==> src/rtl/occ_level_selector_if.sv <==
// rtl/occ_level_selector_if.sv - switch inputs and occupancy outputs of occ_level_selector
//
// Purpose: groups the raw switch inputs and the registered occupancy outputs.
// Ports (signals):
//   sw_in       N_SW      raw switch levels, asynchronous to clk
//   sweep_en    1         raw sweep-mode switch, asynchronous to clk
//   occ_out     OUT_SIZE  selected occupancy, registered
//   occ_idx     IDX_W     selected table index (N_SW means default level)
//   occ_changed 1         one-cycle pulse when occ_out takes a new value
// Modports: master drives the switches, slave (the selector) drives occupancy.
interface occ_level_selector_if #(
  parameter int N_SW     = 4,
  parameter int OUT_SIZE = 7
);
  localparam int IDX_W = $clog2(N_SW + 1);

  logic [N_SW-1:0]     sw_in;
  logic                sweep_en;
  logic [OUT_SIZE-1:0] occ_out;
  logic [IDX_W-1:0]    occ_idx;
  logic                occ_changed;

  modport master (
    output sw_in, sweep_en,
    input  occ_out, occ_idx, occ_changed
  );

  modport slave (
    input  sw_in, sweep_en,
    output occ_out, occ_idx, occ_changed
  );
endinterface

==> src/rtl/occ_level_selector.sv <==
// rtl/occ_level_selector.sv - debounced switch to occupancy level selector with sweep mode
//
// Purpose: synchronises and debounces N_SW switches, picks an occupancy level
// from LEVELS by lowest-index priority (DEFAULT_LEVEL when none is set), or
// steps through every entry when the sweep switch is on.
// Ports:
//   clk  in   system clock
//   rst  in   asynchronous reset, active-high
//   bus  slave modport of occ_level_selector_if (sw_in, sweep_en in;
//        occ_out, occ_idx, occ_changed out)
module occ_level_selector #(
  parameter int                       N_SW            = 4,
  parameter int                       OUT_SIZE        = 7,
  parameter logic [N_SW*OUT_SIZE-1:0] LEVELS          = {7'd64, 7'd32, 7'd32, 7'd1},
  parameter int                       DEFAULT_LEVEL   = 121,
  parameter int                       DEBOUNCE_CYCLES = 4,
  parameter int                       SWEEP_PERIOD    = 16
) (
  input  logic                 clk,
  input  logic                 rst,
  occ_level_selector_if.slave  bus
);
  localparam int IDX_W = $clog2(N_SW + 1);
  localparam int DB_W  = $clog2(DEBOUNCE_CYCLES + 1);
  localparam int SP_W  = $clog2(SWEEP_PERIOD + 1);
  // An oversized default is truncated to the output width.
  localparam logic [OUT_SIZE-1:0] DEF_LVL = OUT_SIZE'(DEFAULT_LEVEL);

  logic [N_SW-1:0]     r_sw_s1;
  logic [N_SW-1:0]     r_sw_s2;
  logic [N_SW-1:0]     r_sw_db;
  logic [DB_W-1:0]     r_db_cnt [N_SW];
  logic                r_sweep_s1;
  logic                r_sweep_s2;
  logic [SP_W-1:0]     r_sweep_cnt;
  logic [IDX_W-1:0]    r_sweep_idx;
  logic [OUT_SIZE-1:0] r_occ_out;
  logic [IDX_W-1:0]    r_occ_idx;
  logic                r_occ_changed;

  logic [OUT_SIZE-1:0] w_level [N_SW];
  logic [OUT_SIZE-1:0] w_sel_lvl;
  logic [IDX_W-1:0]    w_sel_idx;

  for (genvar g = 0; g < N_SW; g++) begin : g_level
    assign w_level[g] = LEVELS[g*OUT_SIZE +: OUT_SIZE];
  end

  // Two-flop synchronisers; sweep_en is used straight after synchronisation.
  always_ff @(posedge clk or posedge rst) begin
    if (rst) begin
      r_sw_s1    <= '0;
      r_sw_s2    <= '0;
      r_sweep_s1 <= 1'b0;
      r_sweep_s2 <= 1'b0;
    end else begin
      r_sw_s1    <= bus.sw_in;
      r_sw_s2    <= r_sw_s1;
      r_sweep_s1 <= bus.sweep_en;
      r_sweep_s2 <= r_sweep_s1;
    end
  end

  // Per-bit debounce: a change is accepted only after DEBOUNCE_CYCLES
  // consecutive synced cycles that disagree with the debounced state.
  always_ff @(posedge clk or posedge rst) begin
    if (rst) begin
      r_sw_db <= '0;
      for (int i = 0; i < N_SW; i++) r_db_cnt[i] <= '0;
    end else begin
      for (int i = 0; i < N_SW; i++) begin
        if (r_sw_s2[i] == r_sw_db[i]) begin
          r_db_cnt[i] <= '0;
        end else if (r_db_cnt[i] == DB_W'(DEBOUNCE_CYCLES - 1)) begin
          r_sw_db[i]  <= r_sw_s2[i];
          r_db_cnt[i] <= '0;
        end else begin
          r_db_cnt[i] <= r_db_cnt[i] + 1'b1;
        end
      end
    end
  end

  // Sweep stepping. Holding index and counter at zero outside sweep mode
  // means the first sweep cycle always starts from entry 0 with a fresh period.
  always_ff @(posedge clk or posedge rst) begin
    if (rst) begin
      r_sweep_cnt <= '0;
      r_sweep_idx <= '0;
    end else if (!r_sweep_s2) begin
      r_sweep_cnt <= '0;
      r_sweep_idx <= '0;
    end else if (r_sweep_cnt == SP_W'(SWEEP_PERIOD - 1)) begin
      r_sweep_cnt <= '0;
      r_sweep_idx <= (r_sweep_idx == IDX_W'(N_SW)) ? '0 : r_sweep_idx + 1'b1;
    end else begin
      r_sweep_cnt <= r_sweep_cnt + 1'b1;
    end
  end

  // Selection: sweep index wins in sweep mode; otherwise lowest set debounced bit.
  always_comb begin
    w_sel_lvl = DEF_LVL;
    w_sel_idx = IDX_W'(N_SW);
    if (r_sweep_s2) begin
      for (int i = 0; i < N_SW; i++) begin
        if (r_sweep_idx == IDX_W'(i)) begin
          w_sel_lvl = w_level[i];
          w_sel_idx = IDX_W'(i);
        end
      end
    end else begin
      // Scan downwards so the lowest set index is the last assignment.
      for (int i = N_SW - 1; i >= 0; i--) begin
        if (r_sw_db[i]) begin
          w_sel_lvl = w_level[i];
          w_sel_idx = IDX_W'(i);
        end
      end
    end
  end

  // The change pulse compares levels, not indices, so equal-level steps are silent.
  always_ff @(posedge clk or posedge rst) begin
    if (rst) begin
      r_occ_out     <= '0;
      r_occ_idx     <= '0;
      r_occ_changed <= 1'b0;
    end else begin
      r_occ_out     <= w_sel_lvl;
      r_occ_idx     <= w_sel_idx;
      r_occ_changed <= (w_sel_lvl != r_occ_out);
    end
  end

  assign bus.occ_out     = r_occ_out;
  assign bus.occ_idx     = r_occ_idx;
  assign bus.occ_changed = r_occ_changed;
endmodule
==> src/flat_wrapper.sv <==
// flat-port wrapper written by rule: the top's interface ports become plain ports
module occ_level_selector_flat 
#(
  parameter int                       N_SW            = 4,
  parameter int                       OUT_SIZE        = 7,
  parameter logic [N_SW*OUT_SIZE-1:0] LEVELS          = {7'd64, 7'd32, 7'd32, 7'd1},
  parameter int                       DEFAULT_LEVEL   = 121,
  parameter int                       DEBOUNCE_CYCLES = 4,
  parameter int                       SWEEP_PERIOD    = 16
)
  (clk, rst, bus_sw_in, bus_sweep_en, bus_occ_out, bus_occ_idx, bus_occ_changed);
  occ_level_selector_if #(.N_SW(N_SW), .OUT_SIZE(OUT_SIZE)) bus_i ();
  input  logic clk;
  input  logic rst;
  input wire logic [$bits(bus_i.sw_in)-1:0] bus_sw_in;
  input wire logic [$bits(bus_i.sweep_en)-1:0] bus_sweep_en;
  output wire logic [$bits(bus_i.occ_out)-1:0] bus_occ_out;
  output wire logic [$bits(bus_i.occ_idx)-1:0] bus_occ_idx;
  output wire logic [$bits(bus_i.occ_changed)-1:0] bus_occ_changed;
  assign bus_i.sw_in = bus_sw_in;
  assign bus_i.sweep_en = bus_sweep_en;
  assign bus_occ_out = bus_i.occ_out;
  assign bus_occ_idx = bus_i.occ_idx;
  assign bus_occ_changed = bus_i.occ_changed;
  occ_level_selector #(.N_SW(N_SW), .OUT_SIZE(OUT_SIZE), .LEVELS(LEVELS), .DEFAULT_LEVEL(DEFAULT_LEVEL), .DEBOUNCE_CYCLES(DEBOUNCE_CYCLES), .SWEEP_PERIOD(SWEEP_PERIOD)) u_core (.clk(clk), .rst(rst), .bus(bus_i));
endmodule
==> config.mk <==
export PLATFORM = ihp-sg13g2
export DESIGN_NAME = occ_level_selector_flat
export DESIGN_NICKNAME = d
export VERILOG_FILES = /design/src/rtl/occ_level_selector_if.sv /design/src/rtl/occ_level_selector.sv /design/src/flat_wrapper.sv
export SDC_FILE = /design/constraint.sdc
export NUM_CORES = 1
export LEC_CHECK = 0
export ABC_CLOCK_PERIOD_IN_PS = 1200
export BUFFER_PORTS_ARGS = -buffer_cell sg13g2_buf_2
export CAP_MARGIN = 20
export CORE_ASPECT_RATIO = 1.25
export CORE_MARGIN = 20
export CORE_UTILIZATION = 51
export DETAILED_ROUTE_END_ITERATION = 12
export PLACE_DENSITY = 0.78
export SLEW_MARGIN = 5
export SYNTH_ARGS = -nofsm -noshare
export SYNTH_HDL_FRONTEND = slang
export SYNTH_SLANG_ARGS = --single-unit
==> constraint.sdc <==
create_clock -name clk -period 1.2 [get_ports clk]
set_input_delay 0.24 -clock clk [delete_from_list [all_inputs] [get_ports clk]]
set_output_delay 0.24 -clock clk [all_outputs]
set_load 0.02 [all_outputs]
[Word-level counts from Yosys, hierarchy flattened]
Cells that the tools add are included.
Word-level totals
  flip-flop bits (word level): 45
  logic and storage cells: 78
  input port bits: 7
  output and inout bits: 11
Cells by class
  add/sub/neg operators: 6
  reduce and logical (&&, ||, !) cells: 5
  bitwise logic cells: 4
  equal/unequal tests: 15
  muxes and demuxes: 31
Operators with widths (count)
  3-bit 2-to-1 mux: 20
  7-bit 2-to-1 mux: 8
  3-bit by 2-bit equality test with 1-bit output, second input constant: 6
  3-bit by 1-bit adder with 3-bit output, second input constant: 5
  5-bit 2-to-1 mux: 2
  2-bit AND reduction: 4
  7-bit != test: 1
  6-bit 2-to-1 mux: 1
  5-bit by 1-bit adder with 5-bit output, second input constant: 1
  5-bit by 4-bit equality test with 1-bit output, second input constant: 1
  1-bit equality test: 4
  1-bit NOT: 4
  3-bit by 1-bit equality test with 1-bit output, second input constant: 1
  3-bit equality test, second input constant: 1
  3-bit logical NOT: 1
  2-bit != test, second input constant: 1

[Longest topological paths before layout]
Gate-level depths: netlist (run 1).
  depth after elaboration: 7
  mapped depth: 6
  depth with buffers taken out: 5

[Least setup slack after synthesis (run 1)]
OpenSTA, ideal clock, no wires.
  path type: reg2reg
  from: register u_core.r_sweep_idx[0]
  to: register u_core.r_occ_changed (netlist: u_core.bus.occ_changed)
  stages on the path, launching flop included: 7
  required time: 1067 ps
  setup time: 133 ps
  period minus slack after synthesis: 890 ps
  path slack: 310 ps
  buffers on the path: 1
  data arrival time: 756 ps
  cell sequence: dfrbpq_1 buf_8 or2_1 a21o_1 mux2_2 xnor2_1 nand4_1
On the way
  longest elaborated chain between the ends: 7
  elaborated cells on any way between the ends: 10
  classes of those cells: eq/ne: 4; mux: 5; reduce/logical: 1
Ends and longest elaborated chain
  start: declaration: line occ_level_selector.sv:36  | logic [IDX_W-1:0] r_sweep_idx;
  start signal: assignment: line occ_level_selector.sv:95  | r_sweep_idx <= (r_sweep_idx == IDX_W'(N_SW)) ? '0 : r_sweep_idx + 1'b1;
  3-bit logical NOT: line occ_level_selector.sv:107  | if (r_sweep_idx == IDX_W'(i)) begin
  7-bit 2-to-1 mux (3 in series): line occ_level_selector.sv:107
  7-bit 2-to-1 mux *: line occ_level_selector.sv:107
  7-bit 2-to-1 mux *: line occ_level_selector.sv:105  | if (r_sweep_s2) begin
  named net u_core.w_sel_lvl[5]: line occ_level_selector.sv:42  | logic [OUT_SIZE-1:0] w_sel_lvl;
  7-bit != test *: line occ_level_selector.sv:132  | r_occ_changed <= (w_sel_lvl != r_occ_out);
  end signal: assignment: line occ_level_selector.sv:132
  end: declaration: line occ_level_selector.sv:39  | logic r_occ_changed;
The timed path passes the listed nets; every way through them passes the cells marked *.
A chain may end at the register's enable or synchronous reset.

[Worst setup path in the final report (run 1)]
  from: register u_core.r_sweep_cnt[0]
  to: register u_core.r_sweep_idx[2]
On the way
  longest elaborated chain between the ends: 2
Ends and longest elaborated chain
  start: declaration: line occ_level_selector.sv:35  | logic [SP_W-1:0] r_sweep_cnt;
  start signal: assignment: line occ_level_selector.sv:97  | r_sweep_cnt <= r_sweep_cnt + 1'b1;
  5-bit by 4-bit equality test with 1-bit output: line occ_level_selector.sv:93  | end else if (r_sweep_cnt == SP_W'(SWEEP_PERIOD - 1)) begin
  2-bit != test (no source line)
Every way passes these cells.

==> results.cfg, run 1 <==
[clock_network]
clk_latency_ps = 220
cts_buffers = 9
cts_tree = done
htreeDepth = 3
clk_pin_slew_ps = 40
clockRootBuffer = buf_4
cts_setup_buffers = 0
cts_sinks = 41
clk_path_buf_depth = 2
ctsHoldBuffers = 0
post_cts_resized = 0

[worst_setup_path]
r2r_slack_ps = 250
crit_chain = nand4_1 > or2_1 > nor3_1 > o21ai_1 > a21oi_1
critPathBufInv = 0
required_ps = 1300
end_kind = register
crit_family = simple AND/OR/NAND/NOR gates
worst_r2r_path_depth = 5
slowest_stage = dfrbpq_1
rr_endpoint = u_core.r_sweep_idx[2]$_DFFE_PP0P_
timing.rr.start = u_core.r_sweep_cnt[0]$_DFF_PP0_
worstSetupPathType = reg2reg
cp_max_fo = 5
critPathMaxStageDelay_ps = 230
critPathLaunchType = register
cp.arrival_ps = 1050

[min_path]
holdPathStages = 1
hold_class = in2reg
hold_end = u_core.r_sw_s1[3]$_DFF_PP0_
hp-start = bus_sw_in[3]

[die]
start_util_pct = 55.5
die_x_um = 109
well_tap_count = 0
fp-row-count = 21
core-area_sq_mm = 0.00541
chipHeight_um = 126
io_pins = 18
die-area_sq_mm = 0.0137

[detailed_routing]
num_vias = 969
wire_per_inst_um = 20.4
avgViaCountPerCell = 5.51
route.detailed.drc = 0
ant_nets = 0
drt_iter0_markers = 44
wl_um = 3590
first_pass_iters = 4

[cells_and_area]
mostFrequentLayoutCell = dfrbpq_1
final_layout_size_suffix_gt1_share_pct = 17.6
layout_common_cells = 41 x dfrbpq_1, 29 x nor2_1, 17 x buf_2, 13 x xnor2_1
area_growth_pct = 11.3
fin_nets = 178
antenna_cells = 0

[logic_synthesis]
ys.warnings.count = 1
ys_seq_area_share_pct = 66.9
syn_avg_cell_area_sq_um = 21.1
ys_ff_latch = 41
syn_area_sq_mm = 0.00300
synthCells = 142
yosysUniqueCellTypes = 25

[timing]
finalSetupViolations = 0
rsz0062_at_grt = no
max_slew_margin_pct = 92.9
fin_worst_skew_ps = 4.25
timing.setup.tns_ps = 0
setup_ws_ps = 253
fin_crit_ps = 947
max_freq_mhz = 1060
tightest_slew_ps = 177
hold_viol = 0
drv_fanout = 0
maxSlewViolCount = 0
finalCritPeriodShare_pct = 78.9

[power]
leakage_nw = 149
ir_drop_mv = 10.7
pwr_density_cell_mw_per_mm2 = 1040

[place]
dp_hpwl_um = 2640
dp_slack_ps = 268
port_buffers = 15
place_congestion = 0.510

[grt]
gr-total-overflow = 0
grt_pass1_wl_um = 5750
grt_pass1_vias = 971
grt_max_degree = 9
grt_use_total_pct = 3.91
antenna_found_initial = 0

[outcome]
status = completed

[run]
cap_viol_max_count = 0
==> kinds of logic (layout without fill, tap and decap cells) <==
group                     Yosys count  count (layout)  synth area share, %
AOI/OAI and AO/OA                  13              13                 4.17
DFF                                41              41                 66.9
muxes                               5               5                 3.08
other                               1               2                0.242
buffers and inverters              12              45                 3.39
and+or+nand+nor                    54              54                 14.5
xor gates and xnor gates           16              16                 7.74
==> worst reg2reg max path, stage delays in order (launching register included) <==
cell      delay [ps]
dfrbpq_1         230
nand4_1          150
or2_1            180
nor3_1           110
o21ai_1           80
a21oi_1           70
==> per-stage QoR <==
stage / instances / total power, mW / util, % / hold slack, ps / area [sq um]
after floorplan: 143 / 2.73 / - / 184 / 3010
after global placement: 160 / 2.87 / 58.6 / 185 / 3170
after detailed placement: 160 / 2.90 / 58.6 / 184 / 3170
after CTS: 176 / 3.49 / 61.7 / 93.2 / 3340
after global routing: 176 / 3.61 / 61.7 / 76.4 / 3340
final: 176 / 3.46 / 61.7 / 103 / 3340
==> registers in the layout (all words and copies together), names as in the netlist <==
name,cells
u_core.r_db_cnt,12
u_core.r_sweep_cnt,5
u_core.bus.occ_out,4
u_core.r_sw_db,4
u_core.r_sw_s1,4
u_core.r_sw_s2,4
u_core.r_sweep_idx,3
u_core.bus.occ_idx,2
u_core.bus.occ_changed,1
u_core.r_sweep_s1,1
u_core.r_sweep_s2,1
==> worst max path at each step <==
stage / slack (ps) / end / start / cells past startpoint
2_1_floorplan: 40 / u_core.bus.occ_changed$_DFF_PP0_ / rst / 1
3_3_place_gp: 320 / u_core.r_sweep_idx[2]$_DFFE_PP0P_ / u_core.r_sweep_cnt[0]$_DFF_PP0_ / 5
3_5_place_dp: 270 / u_core.bus.occ_changed$_DFF_PP0_ / u_core.r_sweep_idx[1]$_DFFE_PP0P_ / 5
4_1_cts: 250 / u_core.bus.occ_changed$_DFF_PP0_ / u_core.r_sweep_idx[1]$_DFFE_PP0P_ / 5
5_1_grt: 180 / u_core.r_sweep_idx[2]$_DFFE_PP0P_ / u_core.r_sweep_cnt[0]$_DFF_PP0_ / 5
6_report: 250 / u_core.r_sweep_idx[2]$_DFFE_PP0P_ / u_core.r_sweep_cnt[0]$_DFF_PP0_ / 5
==> area by class of cell <==
| type | count | area [sq um] |
|---|---|---|
| Clock buffer | 9 | 131 |
| Clock inverter | 7 | 38.1 |
| Fill cell | 264 | 2070 |
| Inverter | 6 | 34.5 |
| Multi-Input combinational cell | 88 | 884 |
| Sequential cell | 41 | 2010 |
| Tie cell | 2 | 14.5 |
| Timing Repair Buffer | 23 | 230 |
==> Yosys cell counts <==
cell type,number,area share (%)
nand3b_1,1,0.42
or2_1,2,0.60
nand4_1,2,0.73
mux2_1,4,2.4
inv_2,1,0.24
nor3_2,1,0.54
buf_1,4,0.97
tielo,1,0.24
a22oi_1,2,0.72
nor3_1,2,0.60
nor2_1,29,7.0
xor2_1,3,1.5
dfrbpq_1,41,67
a21oi_1,4,1.2
and3_1,1,0.42
nor2b_1,2,0.60
inv_1,5,0.91
buf_4,1,0.48
mux2_2,1,0.67
xnor2_1,13,6.3
nand2_1,12,2.9
a21o_1,1,0.42
buf_8,1,0.79
nand3_1,2,0.60
o21ai_1,6,1.8
==> routing by layer <==
layer   up-vias  global-route usage [%]  wire, um
Metal1      548                       -         -
Metal2      410                    10.1      1940
Metal3       11                    6.08      1590
Metal4        0                       0        52
Metal5        -                       0         0
==> where the power goes <==
| group | switching, mW | total [mW] | internal (mW) |
|---|---|---|---|
| sequential | 0.157 | 2.36 | 2.20 |
| clock | 0.301 | 0.594 | 0.293 |
| combinational | 0.250 | 0.509 | 0.258 |
Power figures use the tool's default switching activity.
==> run 2: changes to the inputs <==
--- a/config.mk
+++ b/config.mk
@@ -5,14 +5,14 @@
 export SDC_FILE = /design/constraint.sdc
 export NUM_CORES = 1
 export LEC_CHECK = 0
-export ABC_CLOCK_PERIOD_IN_PS = 1200
+export ABC_CLOCK_PERIOD_IN_PS = 1000
 export BUFFER_PORTS_ARGS = -buffer_cell sg13g2_buf_2
 export CAP_MARGIN = 20
 export CORE_ASPECT_RATIO = 1.25
 export CORE_MARGIN = 20
-export CORE_UTILIZATION = 51
+export CORE_UTILIZATION = 55
 export DETAILED_ROUTE_END_ITERATION = 12
-export PLACE_DENSITY = 0.78
+export PLACE_DENSITY = 0.8
 export SLEW_MARGIN = 5
 export SYNTH_ARGS = -nofsm -noshare
 export SYNTH_HDL_FRONTEND = slang
==> constraint.sdc (replaced) <==
create_clock -name clk -period 1 [get_ports clk]
set_input_delay 0.2 -clock clk [delete_from_list [all_inputs] [get_ports clk]]
set_output_delay 0.2 -clock clk [all_outputs]
set_load 0.02 [all_outputs]
==> run 2 against run 1 <==
Effect of this change: register-to-register slack worse by 180 ps; routed wire length is 6.8% higher; clock-buffer cell count stayed put; first-iteration DRC count is 4.5% lower; largest cell class unchanged; critical path depth stayed put.
==> results.cfg, run 2 (same netlist as run 1, synthesis figures left out) <==
[outcome]
status = completed

[grt]
gr-total-overflow = 0
grt_max_degree = 9
grt_pass1_wl_um = 6340
grt_use_total_pct = 4.60
grt_pass1_vias = 1032
antenna_found_initial = 0

[min_path]
holdPathStages = 1
hp-start = bus_sw_in[1]
hold_end = u_core.r_sw_s1[1]$_DFF_PP0_
hold_class = in2reg

[place]
placed_cells = 166
place_congestion = 0.481
port_buffers = 15
place_area_sq_mm = 0.00318
dp_hpwl_um = 2940

[clock_network]
cts_tree = done
ctsHoldBuffers = 0
cts_buffers = 9
clk_pin_slew_ps = 40
clk_path_buf_depth = 2
htreeDepth = 3
clockRootBuffer = buf_4
clk_latency_ps = 220
post_cts_resized = 0
cts_sinks = 41
cts_setup_buffers = 0

[power]
finalPower_mw = 4.17
pwr_density_cell_mw_per_mm2 = 1240
leakage_nw = 133
ir_drop_mv = 14.9

[detailed_routing]
wl_um = 3830
route.detailed.drc = 0
num_vias = 1046
wl_metal4_um = 147
ant_nets = 0
drt_iter0_markers = 42
wire_per_inst_um = 20.8
first_pass_iters = 4
dr_wl_metal3_um = 1420
avgViaCountPerCell = 5.68
wl_metal2_um = 2260

[worst_setup_path]
r2r_slack_ps = 70
required_ps = 1090
worst_r2r_path_depth = 5
timing.rr.start = u_core.r_sweep_idx[1]$_DFFE_PP0P_
critPathLaunchType = register
end_kind = register
rr_endpoint = u_core.bus.occ_changed$_DFF_PP0_
cp.arrival_ps = 1020
cp_max_fo = 7
worstSetupPathType = reg2reg

[cells_and_area]
stdcell_count = 184
fin_nets = 186
layout_common_cells = 41 x dfrbpq_1, 29 x nor2_1, 16 x buf_2, 15 x buf_1, 13 x xnor2_1
area_growth_pct = 12.2
largest_reg_flops = 12
design_area_sq_mm = 0.00337
antenna_cells = 0
final_layout_size_suffix_gt1_share_pct = 15.8
regMostFlops = u_core.r_db_cnt
largestRegisters = u_core.r_db_cnt x12, u_core.r_sweep_cnt x5
mostFrequentLayoutCell = dfrbpq_1

[run]
cap_viol_max_count = 0

[timing]
max_freq_mhz = 1070
drv_fanout = 0
max_slew_margin_pct = 91.4
fin_worst_skew_ps = 3.44
fin_crit_ps = 931
finalSetupViolations = 0
maxSlewViolCount = 0
finalCritPeriodShare_pct = 93.1
hold_viol = 0
tightest_slew_ps = 217

[die]
chipHeight_um = 123
io_pins = 18
fp-row-count = 21
die-area_sq_mm = 0.0130
core-area_sq_mm = 0.00522
die_x_um = 106
start_util_pct = 57.5
well_tap_count = 0
==> run 2: final cells by class <==
| cell class | instances | area, sq um |
|---|---|---|
| Sequential cell | 41 | 2010 |
| Fill cell | 254 | 1850 |
| Multi-Input combinational cell | 88 | 884 |
| Timing Repair Buffer | 31 | 254 |
| Clock buffer | 9 | 131 |
| Clock inverter | 7 | 38.1 |
| Inverter | 6 | 36.3 |
| Tie cell | 2 | 14.5 |
==> run 2: worst max-delay path: stages, from the launching register on <==
cell and delay, ps:
dfrbpq_1 230, or2_1 140, a21o_1 120, mux2_2 140, xnor2_1 70, nand4_1 100
==> run 2: how the worst max path moves through the flow <==
stage	startpoint	endpoint	slack [ps]	depth (start not counted)
after global placement	u_core.r_sweep_idx[1]$_DFFE_PP0P_	u_core.bus.occ_changed$_DFF_PP0_	120	5
after detailed placement	u_core.r_sweep_cnt[0]$_DFF_PP0_	u_core.r_sweep_idx[2]$_DFFE_PP0P_	80	5
after CTS	u_core.r_sweep_idx[1]$_DFFE_PP0P_	u_core.bus.occ_changed$_DFF_PP0_	70	5
final	u_core.r_sweep_idx[1]$_DFFE_PP0P_	u_core.bus.occ_changed$_DFF_PP0_	70	5
after global routing	u_core.r_sweep_cnt[0]$_DFF_PP0_	u_core.r_sweep_idx[0]$_DFFE_PP0P_	-3	5
after floorplan	u_core.r_sweep_idx[0]$_DFFE_PP0P_	u_core.bus.occ_changed$_DFF_PP0_	110	6
==> run 2: stage by stage <==
stage          hold slack (ps)  setup TNS, ps  util [%]  worst slack (ps)
2_1_floorplan              184              0         -               110
3_3_place_gp               186              0      60.8               115
3_5_place_dp               187              0      61.0              79.7
4_1_cts                   55.6              0      64.2              67.9
5_1_grt                   40.8          -3.31      64.5             -3.31
6_report                  64.3              0      64.5              68.5
==> run 2: power by group <==
| part | switching [mW] | internal, mW | total, mW |
|---|---|---|---|
| Sequential | 0.176 | 2.64 | 2.82 |
| Combinational | 0.324 | 0.312 | 0.636 |
| Clock | 0.360 | 0.351 | 0.711 |
| Total | 0.860 | 3.31 | 4.17 |
==> run 2: per-layer routing <==
metal | track usage (%) | part of all wire (%) | vias up
Metal4 | 0 | 3.8 | 0
Metal2 | 12.7 | 59 | 444
Metal1 | - | - | 571
Metal3 | 6.33 | 37 | 31
Metal5 | 0 | 0 | -
==> run 3: changes to the inputs <==
--- a/config.mk
+++ b/config.mk
@@ -12,7 +12,7 @@
 export CORE_MARGIN = 20
 export CORE_UTILIZATION = 55
 export DETAILED_ROUTE_END_ITERATION = 12
-export PLACE_DENSITY = 0.8
+export PLACE_DENSITY = 0.79
 export SLEW_MARGIN = 5
 export SYNTH_ARGS = -nofsm -noshare
 export SYNTH_HDL_FRONTEND = slang
==> run 3 against run 2 <==
Effect of this change: highest routed layer unchanged; die area stayed put; combinational power fell by 1%; total power up 0.21%.
==> results.cfg, run 3 (same netlist as run 1, synthesis figures left out) <==
[clock_network]
clk_pin_slew_ps = 40
clk_path_buf_depth = 2
ctsHoldBuffers = 0
clk_latency_ps = 230
htreeDepth = 3
cts_sinks = 41
clockRootBuffer = buf_4
cts_buffers = 9
cts_tree = done

[detailed_routing]
avgViaCountPerCell = 5.75
num_vias = 1035
route.detailed.drc = 0
wire_per_inst_um = 22.0
wl_metal4_um = 67
dr_wl_metal3_um = 1540
wl_metal2_um = 2350
wl_um = 3960
ant_nets = 0
drt_iter0_markers = 64
first_pass_iters = 4

[timing]
max_slew_margin_pct = 91.0
max_freq_mhz = 1090
hold_viol = 0
finalSetupViolations = 0
timing.hold.ws_ps = 57.1
finalCritPeriodShare_pct = 91.8
tightest_slew_ps = 225
maxSlewViolCount = 0
drv_fanout = 0
rsz0062_at_grt = no
timing.setup.tns_ps = 0
fin_worst_skew_ps = 1.80
fin_crit_ps = 918

[min_path]
holdPathStages = 1
hp-start = bus_sw_in[3]
hold_class = in2reg
hold_end = u_core.r_sw_s1[3]$_DFF_PP0_

[place]
port_buffers = 15
place_congestion = 0.489
dp_hpwl_um = 2940
placed_cells = 162

[cells_and_area]
regMostFlops = u_core.r_db_cnt
num-fill-cells = 234
stdcell_count = 180
layout_common_cells = 37 x dfrbpq_1, 29 x nor2_1, 17 x buf_2, 13 x xnor2_1, 12 x nand2_1
largestRegisters = u_core.r_db_cnt x12, u_core.r_sweep_cnt x5
antenna_cells = 0
mostFrequentLayoutCell = dfrbpq_1
area_growth_pct = 11.7
final_layout_size_suffix_gt1_share_pct = 19.4
fin_nets = 182
largest_reg_flops = 12

[worst_setup_path]
critPathBufInv = 1
cp.arrival_ps = 1020
crit_chain = nand4_1 > or2_1 > buf_1 > o21ai_1 > a21oi_1
r2r_slack_ps = 80
worstSetupPathType = reg2reg
cp_max_fo = 5
critPathMaxStageDelay_ps = 210
worst_r2r_path_depth = 5
timing.rr.start = u_core.r_sweep_cnt[1]$_DFF_PP0_
required_ps = 1110
rr_endpoint = u_core.r_sweep_idx[2]$_DFFE_PP0P_
critPathLaunchType = register
end_kind = register
slowest_stage = dfrbpq_2
crit_family = simple AND/OR/NAND/NOR gates

[die]
fp-row-count = 21
die-area_sq_mm = 0.0130
io_pins = 18
start_util_pct = 57.5
chipHeight_um = 123
core-area_sq_mm = 0.00522
die_x_um = 106
well_tap_count = 0

[run]
cap_viol_max_count = 0

[outcome]
status = completed

[grt]
grt_max_degree = 9
grt_pass1_vias = 1007
antenna_found_initial = 0
grt_pass1_wl_um = 6210
grt_use_total_pct = 4.53
gr-total-overflow = 0

[power]
pwr_density_cell_mw_per_mm2 = 1250
leakage_nw = 138
ir_drop_mv = 8.66
run 3: cell types whose count changed in the layout (fill, tap and decap cells not counted), sizes merged:
| cell | previous run | this run |
|---|---|---|
| buf | 40 | 36 |
run 3: worst max path at each step:
stage | startpoint | endpoint | slack (ps) | cells after the start
2_1_floorplan | u_core.r_sweep_idx[0]$_DFFE_PP0P_ | u_core.bus.occ_changed$_DFF_PP0_ | 110 | 6
3_3_place_gp | u_core.r_sweep_idx[1]$_DFFE_PP0P_ | u_core.bus.occ_changed$_DFF_PP0_ | 110 | 5
3_5_place_dp | u_core.r_sweep_cnt[0]$_DFF_PP0_ | u_core.r_sweep_idx[2]$_DFFE_PP0P_ | 70 | 5
4_1_cts | u_core.r_sweep_cnt[0]$_DFF_PP0_ | u_core.r_sweep_idx[2]$_DFFE_PP0P_ | 50 | 5
5_1_grt | u_core.r_sweep_cnt[1]$_DFF_PP0_ | u_core.r_sweep_idx[1]$_DFFE_PP0P_ | 6 | 5
6_report | u_core.r_sweep_cnt[1]$_DFF_PP0_ | u_core.r_sweep_idx[2]$_DFFE_PP0P_ | 80 | 5
run 3: power breakdown:
part,switching [mW],internal [mW],total (mW)
logic,0.319,0.310,0.629
registers,0.175,2.65,2.82
clock network,0.374,0.351,0.726
total,0.868,3.31,4.18
run 3: final cells by class:
type                       instances  area, sq um  share of cell area, %
multi-input combinational         88          891                   26.6
timing repair buffer              27          227                   6.76
inverter                           6         36.3                   1.08
tie                                2         14.5                  0.433
clock inverter                     7         38.1                   1.14
clock buffer                       9          131                   3.90
sequential                        41         2020                   60.1
run 3: through the flow:
stage	worst slack (ps)	utilization [%]	power (mW)	area [sq um]
after CTS	51.1	63.7	4.19	3320
final	82.2	64.2	4.18	3350
after global placement	115	60.3	3.45	3150
after floorplan	110	-	3.27	3010
after global routing	5.77	64.2	4.33	3350
after detailed placement	65.4	60.4	3.48	3160
run 3: timing repair:
action,in CTS,in global routing
gates resized for setup,0,5
endpoints found under the setup margin,0,4
setup buffers,0,2
run 3: worst reg2reg max path: cells and delay by family, from the launching register on:
family | cells | stage delay, ps
and+or+nand+nor | 2 | 320
AOI/OAI and AO/OA | 2 | 170
buffers and inverters | 1 | 90
DFF | 1 | 210
run 3: layer usage:
metal / vias up / share of wire [%] / GRT usage, %
Metal1: 561 / - / -
Metal2: 457 / 59 / 12.8
Metal3: 17 / 39 / 6.07
Metal4: 0 / 1.7 / 0
Metal5: - / 0 / 0
